This run uses the IHP SG13G2 PDK with a modified .lib file. The gates' delay, capacitance and power values were changed, so the results differ from those of the original IHP SG13G2. The other PDK files (.lef, .gds, wire RC) are unchanged.

## src/rtl/boot_pkg.sv

```systemverilog
// -----------------------------------------------------------------------------
// boot_pkg
//   Shared definitions for the boot loader front end: default character width
//   and clock frequency, the line-ending characters the hex parser also keys
//   on, the receive FSM state type and the bit-period helper.
//   No ports (package).
// -----------------------------------------------------------------------------
package boot_pkg;

    localparam int unsigned char_width_default   = 8;
    localparam int unsigned clk_frequency_default = 50_000_000;

    // Line terminators shared with the boot hex parser.
    localparam logic [7:0] CHAR_CR = 8'h0D;
    localparam logic [7:0] CHAR_LF = 8'h0A;

    // Receive FSM states. BREAK holds off new frames while the line sits low
    // after a framing error.
    typedef enum logic [2:0] {
        IDLE  = 3'd0,
        START = 3'd1,
        DATA  = 3'd2,
        STOP  = 3'd3,
        BREAK = 3'd4
    } rx_state_t;

    // Bit period in clk cycles, rounded to the nearest integer.
    function automatic int unsigned calc_bit_cycles(input int unsigned clk_frequency,
                                                    input int unsigned baud_rate);
        return (clk_frequency + baud_rate / 2) / baud_rate;
    endfunction

endpackage

```

## src/rtl/boot_rx_synchronizer.sv

```systemverilog
// -----------------------------------------------------------------------------
// boot_rx_synchronizer
//   Multi-flop synchronizer bringing the asynchronous rx line into the clk
//   domain. All flops reset to 1 so that reset looks like an idle line and
//   never fakes a start bit.
// Ports
//   clk    in   1  clock
//   reset  in   1  asynchronous, active-high reset
//   rx     in   1  raw serial line, asynchronous to clk
//   rx_s   out  1  synchronized serial line
// -----------------------------------------------------------------------------
module boot_rx_synchronizer #(
    parameter int unsigned sync_stages = 2
) (
    input  logic clk,
    input  logic reset,
    input  logic rx,
    output logic rx_s
);

    if (sync_stages < 2) begin : g_sync_stages_check
        $error("boot_rx_synchronizer: sync_stages must be >= 2");
    end

    logic [sync_stages-1:0] sync_q;

    always_ff @(posedge clk or posedge reset) begin
        if (reset) begin
            sync_q <= '1;
        end else begin
            sync_q <= {sync_q[sync_stages-2:0], rx};
        end
    end

    assign rx_s = sync_q[sync_stages-1];

endmodule

```

## src/rtl/boot_uart_receiver.sv

```systemverilog
// -----------------------------------------------------------------------------
// boot_uart_receiver
//   Serial front end of the boot loader. Oversamples the 8N1 (LSB first) rx
//   line, samples every bit at its centre and hands each correctly framed
//   character to the boot hex parser as a one-cycle pulse. A low stop bit
//   produces a one-cycle framing_error pulse instead, after which the receiver
//   waits for the line to return high before looking for a new start bit.
//
// Output handshake: out_valid and framing_error are push-only strobes with no
//   ready; the consumer must take every pulse. out_char is updated only on the
//   cycle out_valid is high and holds until the next out_valid. out_valid and
//   framing_error are never high together.
//
// Ports
//   clk            in   1           clock, all logic on posedge
//   reset          in   1           asynchronous, active-high reset
//   rx             in   1           raw serial line, idle high, async to clk
//   out_valid      out  1           one-cycle pulse: new character on out_char
//   out_char       out  char_width  last correctly framed character
//   framing_error  out  1           one-cycle pulse: stop bit low, char dropped
//   busy           out  1           high while a frame is in progress
//   dbg_state      out  3           current FSM state (rx_state_t encoding)
// -----------------------------------------------------------------------------
module boot_uart_receiver
    import boot_pkg::*;
#(
    parameter int unsigned clk_frequency = clk_frequency_default,
    parameter int unsigned baud_rate     = 115_200,
    parameter int unsigned char_width    = char_width_default,
    parameter int unsigned sync_stages   = 2
) (
    input  logic                  clk,
    input  logic                  reset,
    input  logic                  rx,
    output logic                  out_valid,
    output logic [char_width-1:0] out_char,
    output logic                  framing_error,
    output logic                  busy,
    output logic [2:0]            dbg_state
);

    localparam int unsigned bit_cycles  = calc_bit_cycles(clk_frequency, baud_rate);
    localparam int unsigned half_cycles = bit_cycles / 2;
    localparam int unsigned cnt_w       = $clog2(bit_cycles + 1);
    localparam int unsigned idx_w       = (char_width > 1) ? $clog2(char_width) : 1;

    // Terminal counts: the counter runs 0..N-1 and the sample is taken on the
    // cycle it sits at N-1, so each phase lasts exactly N cycles.
    localparam logic [cnt_w-1:0] bit_last  = cnt_w'(bit_cycles - 1);
    localparam logic [cnt_w-1:0] half_last = cnt_w'(half_cycles - 1);
    localparam logic [idx_w-1:0] idx_last  = idx_w'(char_width - 1);
    localparam logic [cnt_w-1:0] cnt_one   = cnt_w'(1);
    localparam logic [idx_w-1:0] idx_one   = idx_w'(1);

    if (bit_cycles < 4) begin : g_bit_cycles_check
        $error("boot_uart_receiver: bit_cycles must be >= 4");
    end

    if (char_width < 2) begin : g_char_width_check
        $error("boot_uart_receiver: char_width must be >= 2");
    end

    // -------------------------------------------------------------------------
    // rx synchronizer: the FSM only ever looks at rx_s.
    // -------------------------------------------------------------------------
    logic rx_s;

    boot_rx_synchronizer #(
        .sync_stages (sync_stages)
    ) u_sync (
        .clk   (clk),
        .reset (reset),
        .rx    (rx),
        .rx_s  (rx_s)
    );

    // -------------------------------------------------------------------------
    // Receive FSM with bit counter, bit index and shift register.
    // -------------------------------------------------------------------------
    rx_state_t             state;
    logic [cnt_w-1:0]      count;
    logic [idx_w-1:0]      bit_idx;
    logic [char_width-1:0] shift;

    always_ff @(posedge clk or posedge reset) begin
        if (reset) begin
            state         <= IDLE;
            count         <= '0;
            bit_idx       <= '0;
            shift         <= '0;
            out_char      <= '0;
            out_valid     <= 1'b0;
            framing_error <= 1'b0;
            busy          <= 1'b0;
        end else begin
            // Both event strobes last a single cycle.
            out_valid     <= 1'b0;
            framing_error <= 1'b0;

            case (state)
                IDLE: begin
                    count <= '0;
                    if (!rx_s) begin
                        state <= START;
                        busy  <= 1'b1;
                    end
                end

                // Re-check the line half a bit later: a high level there means
                // the falling edge was a glitch, not a start bit.
                START: begin
                    if (count == half_last) begin
                        count <= '0;
                        if (rx_s) begin
                            state <= IDLE;
                            busy  <= 1'b0;
                        end else begin
                            state   <= DATA;
                            bit_idx <= '0;
                        end
                    end else begin
                        count <= count + cnt_one;
                    end
                end

                // Data arrives LSB first, so each new bit enters at the MSB end
                // and the first bit ends up in bit 0 after char_width shifts.
                DATA: begin
                    if (count == bit_last) begin
                        count <= '0;
                        shift <= {rx_s, shift[char_width-1:1]};
                        if (bit_idx == idx_last) begin
                            state <= STOP;
                        end else begin
                            bit_idx <= bit_idx + idx_one;
                        end
                    end else begin
                        count <= count + cnt_one;
                    end
                end

                // Leaving at the stop-bit centre puts us back in IDLE half a
                // bit early, so a start bit that follows immediately is seen.
                STOP: begin
                    if (count == bit_last) begin
                        count <= '0;
                        if (rx_s) begin
                            out_char  <= shift;
                            out_valid <= 1'b1;
                            state     <= IDLE;
                            busy      <= 1'b0;
                        end else begin
                            framing_error <= 1'b1;
                            state         <= BREAK;
                        end
                    end else begin
                        count <= count + cnt_one;
                    end
                end

                // A line held low (break) must not be read as endless frames.
                BREAK: begin
                    count <= '0;
                    if (rx_s) begin
                        state <= IDLE;
                        busy  <= 1'b0;
                    end
                end

                default: begin
                    state <= IDLE;
                    count <= '0;
                    busy  <= 1'b0;
                end
            endcase
        end
    end

    assign dbg_state = state;

endmodule

```

## config.mk

```make
export PLATFORM = ihp-sg13g2
export DESIGN_NAME = boot_uart_receiver
export DESIGN_NICKNAME = d
export VERILOG_FILES = /design/src/rtl/boot_pkg.sv /design/src/rtl/boot_rx_synchronizer.sv /design/src/rtl/boot_uart_receiver.sv
export SDC_FILE = /design/constraint.sdc
export NUM_CORES = 1
export LEC_CHECK = 0
export BUFFER_PORTS_ARGS = -buffer_cell sg13g2_buf_2
export CAP_MARGIN = 20
export CORE_MARGIN = 24
export CORE_UTILIZATION = 52
export CTS_CLUSTER_DIAMETER = 150
export DETAILED_ROUTE_END_ITERATION = 16
export LIB_FILES = /design/modified/sg13g2_stdcell_typ_1p20V_25C.lib
export PLACE_DENSITY = 0.77
export SETUP_SLACK_MARGIN = 0.15
export SLEW_MARGIN = 20
export SYNTH_ARGS = -nofsm -noshare
export SYNTH_HDL_FRONTEND = slang
export SYNTH_SLANG_ARGS = --single-unit
```

## constraint.sdc

```tcl
create_clock -name clk -period 0.85 [get_ports clk]
set_clock_uncertainty 0.2 [all_clocks]
set_input_delay 0 -clock clk [delete_from_list [all_inputs] [get_ports clk]]
set_output_delay 0 -clock clk [all_outputs]
set_load 0.01 [all_outputs]
```

## ihp-sg13g2_excerpts/config.mk

```make
# Some lines of ihp-sg13g2/config.mk
# The design's config.mk overrides what is set with ?=.
export DONT_USE_CELLS += \
sg13g2_lgcp_1 \
sg13g2_sighold \
sg13g2_slgcp_1 \
sg13g2_dfrbp_2
export CORE_MARGIN ?= 17.5
export PLACE_DENSITY ?= 0.65
export MIN_ROUTING_LAYER    ?= Metal2
export MAX_ROUTING_LAYER    ?= Metal5
```

## ihp-sg13g2_excerpts/tech.lef

```lef
# Some lines of ihp-sg13g2/lef/sg13g2_tech.lef
LAYER Metal1
  TYPE ROUTING ;
  DIRECTION HORIZONTAL ;
  PITCH 0.42 ;
  WIDTH 0.16 ;
END Metal1
LAYER Metal2
  TYPE ROUTING ;
  DIRECTION VERTICAL ;
  PITCH 0.48 ;
  WIDTH 0.20 ;
END Metal2
LAYER Metal3
  TYPE ROUTING ;
  DIRECTION HORIZONTAL ;
  PITCH 0.42 ;
  WIDTH 0.20 ;
END Metal3
LAYER Metal4
  TYPE ROUTING ;
  DIRECTION VERTICAL ;
  PITCH 0.48 ;
  WIDTH 0.20 ;
END Metal4
LAYER Metal5
  TYPE ROUTING ;
  DIRECTION HORIZONTAL ;
  PITCH 0.42 ;
  WIDTH 0.20 ;
END Metal5
# Some lines of ihp-sg13g2/lef/sg13g2_stdcell.lef
SITE CoreSite
  CLASS CORE ;
  SIZE 0.48 BY 3.78 ;
END CoreSite
```

## ihp-sg13g2_excerpts/setRC.tcl

```tcl
# Some lines of ihp-sg13g2/setRC.tcl
# Resistance in kohm and capacitance in pF, per um of wire. Final timing uses extracted values instead.
set_layer_rc -layer Metal2 -resistance 2.53519E-03 -capacitance 1.69121E-04
set_layer_rc -layer Metal3 -resistance 1.54329E-03 -capacitance 1.82832E-04
set_layer_rc -layer Metal4 -resistance 6.31424E-04 -capacitance 1.66454E-04
set_layer_rc -layer Metal5 -resistance 6.84051E-04 -capacitance 8.57431E-05
set_wire_rc -signal -resistance 2.07259E-03 -capacitance 1.73072E-04
set_wire_rc -clock -resistance 2.48603E-03 -capacitance 1.44812E-04
```

## ihp-sg13g2_excerpts/modified/cells.lib

```liberty
/* Modified .lib (not the original IHP SG13G2 values) */
/* An excerpt, not the whole library; the values are the modified ones that the flow read. Cells:
   for some kinds of gate, the type with the most total area after synthesis of run 1. Some cells of
   the worst setup path after layout of run 1 are included. Delay tables are given for some arcs of
   that path, cut to the rows and columns near its slews and loads. Where several tables fit an
   arc's edges, the slowest sets its delay; tables that set no delay on this path are left out. The
   other tables are samples, cut to their first index points. Other cells, attributes and tables are
   omitted. */
/* /design/modified/sg13g2_stdcell_typ_1p20V_25C.lib (modified) */
library (sg13g2_stdcell_typ_1p20V_25C) {
  delay_model : table_lookup;
  capacitive_load_unit (1,pf);
  leakage_power_unit : "1pW";
  time_unit : "1ns";
  voltage_unit : "1V";
  input_threshold_pct_fall : 50;
  input_threshold_pct_rise : 50;
  nom_voltage : 1.2;
  output_threshold_pct_fall : 50;
  output_threshold_pct_rise : 50;
  slew_lower_threshold_pct_fall : 20;
  slew_lower_threshold_pct_rise : 20;
  slew_upper_threshold_pct_fall : 80;
  slew_upper_threshold_pct_rise : 80;
  power_lut_template (POWER_7x7ds1) {
    variable_1 : input_transition_time;
    variable_2 : total_output_net_capacitance;
  }
  lu_table_template (TIMING_DELAY_7x7ds1) {
    variable_1 : input_net_transition;
    variable_2 : total_output_net_capacitance;
  }
  power_lut_template (passive_POWER_7x1ds1) {
    variable_1 : input_transition_time;
  }
  cell (sg13g2_a21oi_1) {
    area : 9.072;
    cell_leakage_power : 74.41;
    pin (Y) {
      direction : "output";
      function : "!((A1*A2)+B1)";
      timing () {
        related_pin : "A1";
        timing_sense : negative_unate;
        timing_type : combinational;
        cell_rise (TIMING_DELAY_7x7ds1) {
          index_1 ("0.0186, 0.0966, 0.174");
          index_2 ("0.001, 0.0234, 0.039");
          values ( \
            "0.022986, 0.0875645, 0.131681", \
            "0.0355974, 0.103469, 0.147793", \
            "0.0425009, 0.116841, 0.161729" \
          );
        }
      }
    }
    pin (A1) {
      direction : "input";
      capacitance : 0.00277281;
    }
    pin (A2) {
      direction : "input";
      capacitance : 0.00280553;
    }
    pin (B1) {
      direction : "input";
      capacitance : 0.00264803;
    }
  }
  cell (sg13g2_and2_1) {
    area : 9.072;
    cell_leakage_power : 68.805;
    pin (X) {
      direction : "output";
      function : "(A*B)";
      timing () {
        related_pin : "A";
        timing_sense : positive_unate;
        timing_type : combinational;
        cell_rise (TIMING_DELAY_7x7ds1) {
          index_1 ("0.0186, 0.0966, 0.174");
          index_2 ("0.001, 0.0234");
          values ( \
            "0.0424304, 0.0864525", \
            "0.0630318, 0.107677", \
            "0.076551, 0.121725" \
          );
        }
      }
    }
    pin (A) {
      direction : "input";
      capacitance : 0.00233916;
    }
    pin (B) {
      direction : "input";
      capacitance : 0.00233323;
    }
  }
  cell (sg13g2_buf_2) {
    area : 9.072;
    cell_leakage_power : 116.189;
    pin (X) {
      direction : "output";
      function : "A";
      timing () {
        related_pin : "A";
        timing_sense : positive_unate;
        timing_type : combinational;
        cell_fall (TIMING_DELAY_7x7ds1) {
          index_1 ("0.0186, 0.0966, 0.174");
          index_2 ("0.001, 0.0468");
          values ( \
            "0.0317448, 0.0637354", \
            "0.0506109, 0.0832775", \
            "0.0630146, 0.0966716" \
          );
        }
      }
    }
    pin (A) {
      direction : "input";
      capacitance : 0.00188587;
    }
  }
  cell (sg13g2_dfrbpq_1) {
    area : 48.9888;
    cell_leakage_power : 357.361;
    pin (Q) {
      direction : "output";
      function : "IQ";
      timing () {
        related_pin : "CLK";
        timing_sense : non_unate;
        timing_type : rising_edge;
        cell_rise (TIMING_DELAY_7x7ds1) {
          index_1 ("0.0186, 0.0966");
          index_2 ("0.001, 0.0234");
          values ( \
            "0.103166, 0.146227", \
            "0.127963, 0.171403" \
          );
        }
      }
    }
    pin (CLK) {
      direction : "input";
      capacitance : 0.00213265;
      internal_power () {
        rise_power (passive_POWER_7x1ds1) {
          index_1 ("0.0186, 0.0966, 0.174");
          values ( \
            "0.0170121, 0.0164172, 0.0164578" \
          );
        }
      }
    }
    pin (D) {
      direction : "input";
      capacitance : 0.00109311;
    }
    pin (RESET_B) {
      direction : "input";
      capacitance : 0.00391673;
    }
    ff (IQ,IQN) {
      clear : "RESET_B'";
      clocked_on : "CLK";
      next_state : "D";
    }
  }
  cell (sg13g2_inv_1) {
    area : 5.4432;
    cell_leakage_power : 30.2415;
    pin (Y) {
      direction : "output";
      function : "!(A)";
      timing () {
        related_pin : "A";
        timing_sense : negative_unate;
        timing_type : combinational;
        cell_rise (TIMING_DELAY_7x7ds1) {
          index_1 ("0.0186, 0.0966, 0.174");
          index_2 ("0.001, 0.0234, 0.039");
          values ( \
            "0.0123388, 0.0509381, 0.0768822", \
            "0.0239, 0.0764274, 0.103405", \
            "0.0296756, 0.096618, 0.126742" \
          );
        }
      }
    }
    pin (A) {
      direction : "input";
      capacitance : 0.00197854;
    }
  }
  cell (sg13g2_mux2_1) {
    area : 18.144;
    cell_leakage_power : 120.706;
    pin (X) {
      direction : "output";
      function : "(!S*A0)+(S*A1)";
      timing () {
        related_pin : "S";
        timing_sense : negative_unate;
        timing_type : combinational;
        when : "(A0 * !A1)";
        cell_rise (TIMING_DELAY_7x7ds1) {
          index_1 ("0.0186, 0.0966");
          index_2 ("0.001, 0.0234, 0.039");
          values ( \
            "0.0647147, 0.10349, 0.127953", \
            "0.0833633, 0.122197, 0.146667" \
          );
        }
      }
      internal_power () {
        related_pin : "S";
        rise_power (POWER_7x7ds1) {
          index_1 ("0.0186, 0.0966, 0.174");
          index_2 ("0.001, 0.0234, 0.039");
          values ( \
            "0.0125259, 0.0130512, 0.0130891", \
            "0.0123999, 0.0128985, 0.0129791", \
            "0.0123568, 0.0127577, 0.0128427" \
          );
        }
      }
    }
    pin (A0) {
      direction : "input";
      capacitance : 0.00197419;
    }
    pin (A1) {
      direction : "input";
      capacitance : 0.00204807;
    }
    pin (S) {
      direction : "input";
      capacitance : 0.00358572;
    }
  }
  cell (sg13g2_nand2_1) {
    area : 7.2576;
    cell_leakage_power : 41.4353;
    pin (Y) {
      direction : "output";
      function : "!(A*B)";
    }
    pin (A) {
      direction : "input";
      capacitance : 0.00227988;
    }
    pin (B) {
      direction : "input";
      capacitance : 0.00235271;
    }
  }
  cell (sg13g2_nand4_1) {
    area : 10.8864;
    pin (Y) {
      direction : "output";
      function : "!(A*B*C*D)";
      timing () {
        related_pin : "A";
        timing_sense : negative_unate;
        timing_type : combinational;
        cell_fall (TIMING_DELAY_7x7ds1) {
          index_1 ("0.0186, 0.0966");
          index_2 ("0.001, 0.0234");
          values ( \
            "0.0491423, 0.203141", \
            "0.0716241, 0.231771" \
          );
        }
      }
    }
    pin (A) {
      direction : "input";
      capacitance : 0.00226811;
    }
    pin (B) {
      direction : "input";
      capacitance : 0.00237817;
    }
    pin (C) {
      direction : "input";
      capacitance : 0.00239297;
    }
    pin (D) {
      direction : "input";
      capacitance : 0.00236948;
    }
  }
  cell (sg13g2_nor2_1) {
    area : 7.2576;
    cell_leakage_power : 38.974;
    pin (Y) {
      direction : "output";
      function : "!(A+B)";
      internal_power () {
        related_pin : "B";
        rise_power (POWER_7x7ds1) {
          index_1 ("0.0186, 0.0966");
          index_2 ("0.001, 0.0234");
          values ( \
            "0.00377877, 0.00448555", \
            "0.00363766, 0.00405706" \
          );
        }
      }
    }
    pin (A) {
      direction : "input";
      capacitance : 0.00203726;
    }
    pin (B) {
      direction : "input";
      capacitance : 0.00195577;
    }
  }
  cell (sg13g2_nor2b_2) {
    area : 12.7008;
    pin (Y) {
      direction : "output";
      function : "!(A+!B_N)";
      timing () {
        related_pin : "B_N";
        timing_sense : positive_unate;
        timing_type : combinational;
        cell_rise (TIMING_DELAY_7x7ds1) {
          index_1 ("0.0186, 0.0966");
          index_2 ("0.001, 0.0468");
          values ( \
            "0.0573468, 0.156207", \
            "0.0851063, 0.184053" \
          );
        }
      }
    }
    pin (A) {
      direction : "input";
      capacitance : 0.00380001;
    }
    pin (B_N) {
      direction : "input";
      capacitance : 0.00179591;
    }
  }
  cell (sg13g2_o21ai_1) {
    area : 9.072;
    cell_leakage_power : 60.7872;
    pin (Y) {
      direction : "output";
      function : "!((A1+A2)*B1)";
      timing () {
        related_pin : "A1";
        timing_sense : negative_unate;
        timing_type : combinational;
        cell_rise (TIMING_DELAY_7x7ds1) {
          index_1 ("0.0186, 0.0966");
          index_2 ("0.001, 0.0234, 0.039");
          values ( \
            "0.0447838, 0.14983, 0.221759", \
            "0.0638834, 0.171541, 0.24366" \
          );
        }
      }
    }
    pin (A1) {
      direction : "input";
      capacitance : 0.0028321;
    }
    pin (A2) {
      direction : "input";
      capacitance : 0.0028061;
    }
    pin (B1) {
      direction : "input";
      capacitance : 0.00269609;
    }
  }
  cell (sg13g2_or2_1) {
    area : 9.072;
    cell_leakage_power : 85.0223;
    pin (X) {
      direction : "output";
      function : "(A+B)";
      timing () {
        related_pin : "A";
        timing_sense : positive_unate;
        timing_type : combinational;
        cell_rise (TIMING_DELAY_7x7ds1) {
          index_1 ("0.0186, 0.0966");
          index_2 ("0.001, 0.0234, 0.039");
          values ( \
            "0.0332564, 0.0721812, 0.0978067", \
            "0.0551829, 0.0944165, 0.120073" \
          );
        }
      }
    }
    pin (A) {
      direction : "input";
      capacitance : 0.00202437;
    }
    pin (B) {
      direction : "input";
      capacitance : 0.00188364;
    }
  }
  cell (sg13g2_xnor2_1) {
    area : 14.5152;
    cell_leakage_power : 153.866;
    pin (Y) {
      direction : "output";
      function : "!(A^B)";
      timing () {
        related_pin : "A";
        timing_sense : non_unate;
        timing_type : combinational;
        cell_rise (TIMING_DELAY_7x7ds1) {
          index_1 ("0.0186, 0.0966");
          index_2 ("0.001, 0.0234, 0.039");
          values ( \
            "0.0435169, 0.149132, 0.221078", \
            "0.0655502, 0.174866, 0.247103" \
          );
        }
      }
    }
    pin (A) {
      direction : "input";
      capacitance : 0.00410391;
    }
    pin (B) {
      direction : "input";
      capacitance : 0.00371447;
    }
  }
}
```

# results with the modified .lib
# ---- Word-level counts from Yosys, hierarchy flattened
# Cells that the tools add are included.
dict set report classes {
  n_addsub 2
  n_eq_ne 15
  n_mux 28
  bitwise_logic 1
  reduce_logical 8
}
# cell n
set op_table {}
lappend op_table {{3-bit two-way mux} 11}
lappend op_table {{9-bit two-way mux} 2}
lappend op_table {{9-bit case mux with 2 select lines} 1}
lappend op_table {{3-bit case mux with 5 select lines} 1}
lappend op_table {{2-bit inequality test (second input constant)} 7}
lappend op_table {{1-bit two-way mux} 10}
lappend op_table {{9-bit by 1-bit adder with 9-bit output (second input constant)} 1}
lappend op_table {{9-bit by 8-bit == test with 1-bit output (second input constant)} 1}
lappend op_table {{9-bit == test (second input constant)} 1}
lappend op_table {{3-bit by 2-bit == test with 1-bit output (second input constant)} 2}
lappend op_table {{3-bit == test (second input constant)} 2}
lappend op_table {{3-bit case mux with 2 select lines} 1}
lappend op_table {{6-bit AND reduction} 1}
lappend op_table {{1-bit case mux with 5 select lines} 1}
lappend op_table {{5-bit AND reduction} 1}
lappend op_table {{4-bit AND reduction} 1}
lappend op_table {{3-bit by 1-bit adder with 3-bit output (second input constant)} 1}
lappend op_table {{3-bit by 1-bit == test with 1-bit output (second input constant)} 1}
lappend op_table {{3-bit logical NOT} 1}
lappend op_table {{3-bit AND reduction} 1}
lappend op_table {{2-bit two-way mux} 1}
lappend op_table {{2-bit by 1-bit inequality test with 1-bit output (second input constant)} 1}
lappend op_table {{2-bit AND reduction} 1}
lappend op_table {{2-bit nonzero test} 1}
lappend op_table {{2 further kinds} 2}
dict set report word_totals {
  ff_bits 36
}

# ---- Longest topological paths before layout
# Gate-level depths: netlist of run 1.
dict set report logic_depth {
  ltp_word 4
  depth_mapped 6
}

# ---- Cells and area by module
# A second synthesis of run 1 with hierarchy kept.
dict set report unflattened {
  hier_cells 147
  hier_area_um2 2959.2
}
# mod instances cells_per_inst area_each_um2 seq_area_each_um2
set modules_own_cells {}
lappend modules_own_cells {boot_uart_receiver 1 142 2828.5 1665.6}
lappend modules_own_cells {boot_rx_synchronizer 1 5 130.6 98.0}

# ---- Worst setup path before layout of run 1
# Ideal clock, no wire load.
dict set report synth_path {
  kind {register to register}
  start {reg count[8]}
  end {reg out_char[0]}
  setup_time_ns 0.075
  t_arrival_ns 0.607
  required_time_ns 0.575
  setup_slack_ns -0.032
  path_stages_with_launch 7
  n_path_buf 1
  path_cell_list {dfrbpq_1 -> nor2b_1 -> nand4_1 -> nor2_2 -> nand4_1 -> buf_4 -> mux2_1}
}
dict set report synth_via {
  elab_chain_len 2
}
# item line
set synth_lines {}
lappend synth_lines {{start: declaration} boot_uart_receiver.sv:81} ;# logic [cnt_w-1:0] count;
lappend synth_lines {{start signal: assignment} boot_uart_receiver.sv:122} ;# count <= count + cnt_one;
lappend synth_lines {{start signal: assignment} boot_uart_receiver.sv:138} ;# count <= count + cnt_one;
lappend synth_lines {{start signal: assignment} boot_uart_receiver.sv:157} ;# count <= count + cnt_one;
lappend synth_lines {{9-bit == test} boot_uart_receiver.sv:145} ;# if (count == bit_last) begin
lappend synth_lines {{3-bit AND reduction (no source line)} --}
lappend synth_lines {{end signal: assignment} boot_uart_receiver.sv:148} ;# out_char <= shift;
lappend synth_lines {{end: declaration} boot_uart_receiver.sv:36} ;# output logic [char_width-1:0] out_char,
# Every way passes these cells.
# A chain may end at the register's enable or synchronous reset.

# ---- Worst setup path after layout of run 1
dict set report layout_path {
  start {reg count[4]}
  end {reg out_char[3]}
}
# The elaborated chain is that of the path after synthesis.

# ---- The excerpt's cells in the synthesized netlist of run 1
# cell_type n area_um2
set synth_cell_usage {}
lappend synth_cell_usage {dfrbpq_1 36 1763.6}
lappend synth_cell_usage {mux2_1 16 290.3}
lappend synth_cell_usage {nor2_1 15 108.9}
lappend synth_cell_usage {nand2_1 13 94.3}
lappend synth_cell_usage {a21oi_1 7 63.5}
lappend synth_cell_usage {xnor2_1 4 58.1}
lappend synth_cell_usage {inv_1 10 54.4}
lappend synth_cell_usage {o21ai_1 5 45.4}
lappend synth_cell_usage {nand4_1 4 43.5}
lappend synth_cell_usage {and2_1 4 36.3}
lappend synth_cell_usage {or2_1 3 27.2}
lappend synth_cell_usage {buf_2 2 18.1}
lappend synth_cell_usage {{types not in the excerpt (17)} 34 375.5}
lappend synth_cell_usage {total 153 2979.2}

# ---- Cell delays on the worst setup path of the routed design of run 1
# Extracted parasitics: loads include the wires, and delays are computed at the effective capacitance, not at the whole load.
dict set report layout_path_start {
  kind {register to register}
  launch_clk_at_ns 0.0949
}
# cell_type pins edge_in_out input_wire_delay_ns input_transition_ns fanout load_pF cell_delay_ns
set layout_arcs {}
lappend layout_arcs {dfrbpq_1 {CLK -> Q} {rise -> rise} 0.0000 0.0177 2 0.0061 0.1126}
lappend layout_arcs {nor2b_2 {B_N -> Y} {rise -> rise} 0.0000 0.0234 1 0.0031 0.0635}
lappend layout_arcs {nand4_1 {C -> Y} {rise -> fall} 0.0000 0.0237 1 0.0026 0.0802}
lappend layout_arcs {buf_2 {A -> X} {fall -> fall} 0.0000 0.0609 2 0.0100 0.0483}
lappend layout_arcs {nor2_2 {B -> Y} {fall -> rise} 0.0002 0.0151 2 0.0081 0.0376}
lappend layout_arcs {nand4_1 {A -> Y} {rise -> fall} 0.0001 0.0382 1 0.0056 0.0864}
lappend layout_arcs {buf_2 {A -> X} {fall -> fall} 0.0000 0.0844 6 0.0209 0.0616}
lappend layout_arcs {buf_1 {A -> X} {fall -> fall} 0.0005 0.0235 2 0.0085 0.0381}
lappend layout_arcs {mux2_1 {S -> X} {fall -> rise} 0.0000 0.0183 1 0.0046 0.0708}
dict set report layout_path_end {
  t_arrival_ns 0.6950
  required_time_ns 0.6723
  setup_slack_ns -0.0227
}

# results with the modified .lib
==> results of run 1 <==
## worst register-to-register path: stages (launching register included)
cell and delay [ns]:
dfrbpq_1 0.11, nor2b_2 0.06, nand4_1 0.08, buf_2 0.05
nor2_2 0.04, nand4_1 0.09, buf_2 0.06, buf_1 0.04
mux2_1 0.07
## layout make-up
| type | instances | share of cell area, % |
|---|---|---|
| clock inverters | 4 | 0.547 |
| multi-input cells | 103 | 29.7 |
| inverters | 10 | 1.41 |
| flip-flops and latches | 36 | 44.4 |
| repair buffers | 80 | 20.7 |
| clock buffers | 9 | 3.28 |
## per-layer routing
layer | vias to the layer above | part of all wire, %
Metal1 | 727 | -
Metal4 | 3 | 6.7
Metal2 | 687 | 53
Metal5 | - | 0.093
Metal3 | 65 | 40
## cells in the mapped netlist, drive strengths merged, types with 4 or more instances
cell / number
inv: 10
a21oi: 7
nand2: 13
or2: 4
xnor2: 4
o21ai: 5
dfrbpq: 36
mux2: 16
nor3: 8
xor2: 4
nand3: 5
nor2: 16
and2: 4
buf: 4
nand4: 4
## state kept, by name, indices dropped and copies added (netlist names)
signal         flops
shift              8
bit_idx            3
framing_error      1
out_char           8
out_valid          1
count              9
u_sync.sync_q      2
busy               1
dbg_state          3
## worst paths after layout
kind                       cells after the start          end  slack (ns)
max                                            8  out_char[3]       -0.02
min reg2reg                                    1  out_char[6]      -0.003
min                                            1  out_char[6]      -0.003
max reg2reg                                    8  out_char[3]       -0.02
max in group asynchronous                      5     count[8]        0.21
min in group asynchronous                      3  out_char[4]        0.06
## where the power goes
part	switching, mW	total (mW)	internal, mW
Clock	0.332	0.987	0.655
Sequential	0.0891	3.97	3.88
Combinational	0.171	0.491	0.320
Total	0.592	5.44	4.85
## metrics by stage
stage | std cells | setup slack, ns | hold WS [ns] | TNS, ns
5_1_grt | 242 | -0.0619 | 0.00290 | -1.01
3_3_place_gp | 196 | -0.00111 | -0.141 | -0.00368
2_1_floorplan | 153 | -0.0145 | -0.169 | -0.124
6_report | 242 | -0.0227 | -0.00265 | -0.177
4_1_cts | 239 | 0.00324 | 0.0000716 | 0
3_5_place_dp | 196 | -0.00966 | -0.139 | -0.0641
## placed cells by master, fill, tap and decap left out, types with 6 or more instances in the layout
cell type,n
mux2_1,16
buf_2,30
inv_1,13
buf_4,10
buf_1,29
dfrbpq_1,34
nor2_1,11
a21oi_1,6
dlygate4sd3_1,20
nand2_1,10
## cells by family (layout without fill, tap and decap cells)
family,Yosys count,in the layout,share of synthesized area (%)
simple gates,65,65,19.5
flops,36,36,59.2
mux,16,16,9.74
compound gates,14,14,4.44
buf+inv,14,103,3.17
xor+xnor,8,8,3.90
## what timing repair did
action	CTS	global route
hold buffers	20	0
gates resized for setup	5	15
endpoints found under the hold margin	45	0
setup buffers	10	3
setup endpoints to repair	33	34
pin swaps	7	9
==> flow_summary.toml, run 1 <==
[finish]
drive_above_1_share_pct = 24.4
multi_input_area_um2 = 1180
final_util_pct = 73.6
register_area_um2 = 1770
area_growth_pct = 33.6
n_antenna_cell = 0
fillers = 232
design_area_um2 = 3980
nets = 243

[cts]
clk_pin_slew_worst_paths_ns = 0.02
cts_tree = "built"
cts_made_buffers = 9
htreeDepth = 3
clockBufferDepth = 2
clk_latency_ns = 0.10
clockRootBuffer = "buf_4"
clock-sinks = 36

[drt]
first_pass_iters = 4
routed_wirelength_um = 6460
drcViolationCount = 0
wl_metal4_um = 431
drt_iter0_markers = 187
ant_nets = 0
viasPerCell = 6.12
drt-metal2-wl_um = 3410
wl_per_cell_um = 26.7
wl_metal3_um = 2610
vias = 1482

[power_and_ir_drop]
peakVddDrop_mv = 23.3
cellPowerDensity_nw_per_um2 = 1370
leakage_nw = 75.1
total_power_mw = 5.44

[critical_path]
critPathKind = "flip-flop to flip-flop"
cp_slowest_stage_delay_ns = 0.11
endpoint_kind = "flip-flop"
cp_max_fo = 6
worstPathRequired_ns = 0.67
critical_path.startpoint = "count[4]"
r2r-start = "count[4]"
path_cells = "nor2b_2, nand4_1, buf_2, nor2_2, nand4_1, buf_2, buf_1, mux2_1"
worst_setup_path_start_kind = "flip-flop"
critPathSlowestCell = "dfrbpq_1"
crit_buf_inv = 3
cp_top_family = "simple AND/OR/NAND/NOR gates"
arrival_ns = 0.69

[flow_run]
maxCapViolCount = 0

[place]
port_buffers = 16
postPlaceCellArea_um2 = 3340
gp_congestion = 0.504
dp_hpwl_um = 3730

[run_status]
violations = "hold timing, setup timing"
status = "complete, but fails checks"

[floorplanning]
fp.dieArea_um2 = 15300
die_h_um = 124
coreArea_um2 = 5410
nWellTaps = 0
initial_core_util_pct = 55.0
dieWidth_um = 124
pin_count = 17
rows = 19

[global_routing]
grt_max_degree = 9
grt_busiest_layer = "Metal2"
grt_overflow_total = 0
grtUsagemetal2_pct = 15.9
grt_antenna_before_repair = 0
grt_pass1_wl_um = 10200
grt_pass1_vias = 1510
grtUsageTotal_pct = 5.92
grt_use_metal3_pct = 8.01
grt.metal4_usage_pct = 0.838

[logic_synthesis]
syn-num-nets = 156
yosysSeqAreaShare_pct = 59.2
yosysWarnings = 1
synth.top_cell.area_share_pct = 59.2
synth_area_leader_cell = "dfrbpq_1"
ys.flop_type = "dfrbpq_1"
synth_area_um2 = 2980
yosysUniqueCellTypes = 29
syn-instance-count = 153
syn_avg_cell_area_um2 = 19.5
netlist_top_cells_area = "dfrbpq_1, mux2_1, nor2_1"
synth_seq_cells = 36

[timing]
finalCriticalPeriod_ns = 0.873
fin_ws_ns = -0.0227
drv_slew = 0
hold_violations = 1
rsz0062_at_grt = "yes"
max_slew_margin_pct = 95.8
setup_viol = 16
tightest_slew_ns = 0.105
whs_ns = -0.00265
drv_fanout = 0
max_freq_mhz = 1150
fin_crit_sh_pct = 103

[worst_hold_path]
hp-start = "out_char[6]"
hold_class = "flip-flop to flip-flop"
(Power assumes the default switching activity.)
==> inputs of run 2 (changes only) <==
- ABC_CLOCK_PERIOD_IN_PS: not set -> 850
- CORE_ASPECT_RATIO: not set -> 0.9
- PLACE_DENSITY: 0.77 -> 0.89
# results with the modified .lib
==> run 2 against run 1 <==
Clock power hardly changed. Highest routed layer is now Metal4. Fmax is 3.3% lower. Worst setup slack worse by 0.029 ns. Count of clock-buffer cells in the layout stayed put. The flow finishes with violations (setup timing).
==> flow_summary.toml, run 2 (same netlist as run 1, synthesis figures left out) <==
[drt]
ant_nets = 0
drcViolationCount = 0
first_pass_iters = 4
vias = 1499
drt_iter0_markers = 147
routed_wirelength_um = 6730
viasPerCell = 6.12
wl_per_cell_um = 27.5

[finish]
n_antenna_cell = 0
register_area_um2 = 1770
reg.largest.list = "count (9), out_char (8), shift (8)"
drive_above_1_share_pct = 30.6
nets = 246
area_growth_pct = 38.1
final_util_pct = 75.9
largest_reg_flops = 9
top_register = "count"
fillers = 198
final_common_cell = "dfrbpq_1"
multi_input_area_um2 = 1240
layout_common_cells = "dfrbpq_1, buf_1, buf_2, dlygate4sd3_1, mux2_1"

[floorplanning]
coreArea_um2 = 5420
pin_count = 17
initial_core_util_pct = 55.0
fp.dieArea_um2 = 15300
nWellTaps = 0
dieWidth_um = 128
rows = 18
die_h_um = 120

[place]
port_buffers = 16
dpl_worst_slack_ns = -0.00640
gp_congestion = 0.479
dp_hpwl_um = 3760

[run_status]
status = "complete, but fails checks"
violations = "setup timing"

[critical_path]
crit_path_end = "out_char[1]"
worst_setup_path_start_kind = "flip-flop"
critical_path.startpoint = "count[4]"
ff2ff_path_depth = 8
reg2reg_slack_ns = -0.05
cp_max_fo = 7
r2r-start = "count[4]"
arrival_ns = 0.73
rr_endpoint = "out_char[1]"
worstPathRequired_ns = 0.67
critPathKind = "flip-flop to flip-flop"
endpoint_kind = "flip-flop"

[timing]
finalCriticalPeriod_ns = 0.902
rsz0062_at_grt = "yes"
drv_fanout = 0
max_freq_mhz = 1110
fin_crit_sh_pct = 106
hold_violations = 0
setup_viol = 22
tightest_slew_ns = 0.0939
drv_slew = 0
fin_ws_ns = -0.0521
max_slew_margin_pct = 96.3

[cts]
cts_made_buffers = 9
clockRootBuffer = "buf_4"
clockBufferDepth = 2
clock-sinks = 36
cts_tree = "built"
clk_latency_ns = 0.10
clk_pin_slew_worst_paths_ns = 0.02
htreeDepth = 3

[power_and_ir_drop]
cellPowerDensity_nw_per_um2 = 1340
leakage_nw = 74.6
peakVddDrop_mv = 10.0
total_power_mw = 5.52

[flow_run]
maxCapViolCount = 0

[worst_hold_path]
hold_class = "flip-flop to flip-flop"

[global_routing]
grt_overflow_total = 0
grt_max_degree = 9
grt_antenna_before_repair = 0
grtUsageTotal_pct = 5.82
grt_pass1_wl_um = 9550
grt_pass1_vias = 1442
==> run 2: cell types whose count changed in the layout (fill, tap and decap cells not counted), moves of 2 or more <==
| cell | change |
|---|---|
| nor3_2 | +3 |
| buf_8 | +4 |
| a21oi_1 | -2 |
| a21oi_2 | +2 |
| dlygate4sd3_1 | -2 |
| nor2_2 | +5 |
| buf_1 | +2 |
| nor3_1 | -3 |
| nor2_1 | -5 |
==> run 2: repair_timing <==
action | CTS | global route
pin swaps | 13 | 10
gates cloned | 0 | 0
setup buffers | 12 | 8
endpoints found under the setup margin | 33 | 34
gates resized for setup | 17 | 28
endpoints found under the hold margin | 48 | 0
hold buffers | 18 | 0
==> run 2: worst min-delay path by stage <==
stage,startpoint,to,cells past startpoint
final,shift[4],out_char[4],1
after detailed placement,rx,u_sync.sync_q[0],2
after floorplan,rx,u_sync.sync_q[0],1
after CTS,out_char[2],out_char[2],1
after global routing,shift[4],out_char[4],1
after global placement,rx,u_sync.sync_q[0],2
==> run 2: critical path: stages (launching register included) <==
cell and delay [ns]:
dfrbpq_1 0.11, nor2b_2 0.06, nand4_1 0.08, buf_2 0.05, nor2_2 0.04, nand4_1 0.10, buf_2 0.06, buf_8 0.04
mux2_1 0.08
==> run 2: routing by layer <==
metal / up-vias / routed length (µm) / track usage, %
Metal1: 730 / - / -
Metal2: 688 / 3600 / 15.9
Metal5: - / 0 / 0
Metal3: 81 / 2550 / 8.16
Metal4: 0 / 584 / 0.122
==> run 2: through the flow <==
stage | hold slack, ns | instances | area [µm²] | TNS, ns
floorplan | -0.169 | 153 | 3000 | -0.124
global placement | -0.141 | 194 | 3320 | 0
detailed placement | -0.140 | 194 | 3320 | -0.00680
CTS | 0.00204 | 237 | 3920 | 0
global route | 0.00867 | 245 | 4110 | -1.90
finish | 0.000782 | 245 | 4110 | -0.673
==> run 2: cell type report <==
type / instances / share of cell area [%]
timing repair buffer: 83 / 21.7
inverter: 10 / 1.46
clock buffer: 9 / 3.18
clock inverter: 4 / 0.529
sequential: 36 / 43.0
multi-input combinational: 103 / 30.2
==> run 2: report_power, final <==
group          total, mW  switching [mW]  internal [mW]
clock network       1.00           0.347          0.655
logic              0.544           0.175          0.368
registers           3.97          0.0847           3.89
total               5.52           0.607           4.91
==> inputs of run 3 (changes only) <==
- CORE_UTILIZATION: 52 -> 25
- PLACE_DENSITY: 0.89 -> 0.54
# results with the modified .lib
==> run 3 against run 2 <==
The run ends with hold timing, setup timing unresolved. Worst setup slack gained 0.029 ns. Worst hold slack got worse by 0.0054 ns. Fmax grew 3.3%. Power up 0.40%. Combinational power is 12% higher. Non-clock buffer count is 19 higher. Cell count rose by 7.8%. Via count down 9.3%. First-iteration DRC count decreased by 67%. Critical path depth is the same. Global-route usage decreased by 2.4 points.
==> flow_summary.toml, run 3 (same netlist as run 1, synthesis figures left out) <==
[run_status]
status = "complete, but fails checks"
violations = "hold timing, setup timing"

[critical_path]
arrival_ns = 0.70
critPathKind = "flip-flop to flip-flop"
ff2ff_path_depth = 8
worstPathRequired_ns = 0.68
r2r-start = "count[8]"
rr_endpoint = "out_char[3]"
endpoint_kind = "flip-flop"
cp_max_fo = 7
reg2reg_slack_ns = -0.02
worst_setup_path_start_kind = "flip-flop"

[power_and_ir_drop]
p_seq_share_pct = 71.4
power_frac_comb_pct = 11.0
cellPowerDensity_nw_per_um2 = 1300
power.clock.fraction_pct = 17.6
switching_share_pct = 10.7
leakage_nw = 294
power.switching_uw = 592
power.internal_mw = 4.95
peakVddDrop_mv = 16.9

[timing]
fin_ws_ns = -0.0230
setup_viol = 23
fin_crit_sh_pct = 103
finalCriticalPeriod_ns = 0.873
whs_ns = -0.00458
tightest_slew_ns = 0.0948
drv_slew = 0
max_slew_margin_pct = 96.2
setup-tns-final_ns = -0.239
max_freq_mhz = 1150
rsz0062_at_grt = "yes"
hold_violations = 2
drv_fanout = 0

[worst_hold_path]
hold_class = "flip-flop to flip-flop"
min_path_cells = 1
hp-start = "shift[2]"
holdPathEnd = "shift[2]"

[finish]
fillers = 727
drive_above_1_share_pct = 25.4
largest_reg_flops = 9
final_common_cell = "buf_1"
n_antenna_cell = 0
top_register = "count"
nets = 265
area_growth_pct = 43.2
reg.largest.list = "count (9), out_char (8), shift (8)"
layout_common_cells = "buf_1, dfrbpq_1, buf_2, dlygate4sd3_1, mux2_1"

[cts]
clockBufferDepth = 2
cts_tree = "built"
clk_pin_slew_worst_paths_ns = 0.02
clock-sinks = 36
clk_latency_ns = 0.10
clockRootBuffer = "buf_4"
cts_made_buffers = 9
htreeDepth = 3

[drt]
routed_wirelength_um = 5660
first_pass_iters = 4
viasPerCell = 5.15
drt_iter0_markers = 49
vias = 1360
ant_nets = 0
drcViolationCount = 0
wl_per_cell_um = 21.4

[global_routing]
grtUsageTotal_pct = 3.40
grt_pass1_vias = 1526
grt_antenna_before_repair = 0
grt_overflow_total = 0
grt_max_degree = 9
grt_pass1_wl_um = 9340

[place]
dp_hpwl_um = 3850
dpl_worst_slack_ns = -0.0748
gp_congestion = 0.472
port_buffers = 16

[floorplanning]
rows = 26
nWellTaps = 0
coreArea_um2 = 11300
die_h_um = 152
initial_core_util_pct = 26.4
dieWidth_um = 163
pin_count = 17
fp.dieArea_um2 = 24700

[flow_run]
maxCapViolCount = 0
## run 3: changes by cell type in the layout (fill, tap and decap cells not counted), sizes merged
cell / previous run / this run
buf: 74 / 86
dlygate4sd3: 18 / 25
## run 3: cell type report
cell class	count	area [µm²]	share of cell area [%]
Clock buffer	9	131	3.06
Clock inverter	4	21.8	0.510
Inverter	10	54.4	1.28
Multi-Input combinational cell	103	1240	29.0
Sequential cell	36	1760	41.3
Timing Repair Buffer	102	1060	24.8
## run 3: metal layers
metal | global-route usage (%) | wire length (µm)
Metal2 | 8.23 | 3050
Metal3 | 5.60 | 2550
Metal4 | 0 | 64
Metal5 | 0 | 0
## run 3: through the flow
stage	area, µm²	power [mW]	hold WS [ns]	cells	utilization, %
after floorplan	3000	4.20	-0.169	153	-
after global placement	3420	4.36	-0.141	206	30.3
after detailed placement	3420	4.37	-0.140	206	30.3
after CTS	4220	5.56	0.00112	262	37.4
after global routing	4270	5.71	0.00833	264	37.9
final	4270	5.54	-0.00458	264	37.9
## run 3: how the worst max path moves through the flow
stage                   to  slack, ns      from
6_report       out_char[3]      -0.02  count[8]
5_1_grt           count[8]      -0.08  count[8]
4_1_cts        out_char[3]     -0.001  count[8]
2_1_floorplan  out_char[0]      -0.01  count[4]
3_5_place_dp   out_char[4]      -0.07  count[4]
3_3_place_gp   out_char[7]      -0.07  count[4]
## run 3: critical path: stages (launching register included)
cell and delay (ns):
dfrbpq_1 0.12, nor2b_2 0.07, nand4_1 0.08, buf_2 0.05, nor2_2 0.05, nand4_1 0.07
buf_2 0.05, buf_8 0.04, mux2_1 0.07
## run 3: repair_timing
item / in CTS / in global routing
endpoints found under the hold margin: 36 / 0
pin swaps: 19 / 3
endpoints found under the setup margin: 33 / 33
setup buffers: 18 / 2
gates resized for setup: 26 / 6
hold buffers: 25 / 0
cloned: 0 / 0
## run 3: power groups by stage
stage / clock network, mW / registers [mW] / logic [mW]
after detailed placement: 0 / 3.97 / 0.403
after CTS: 1.00 / 3.95 / 0.605
after floorplan: 0 / 3.95 / 0.251
final: 0.975 / 3.95 / 0.611
after global routing: 1.07 / 3.97 / 0.664
after global placement: 0 / 3.97 / 0.392
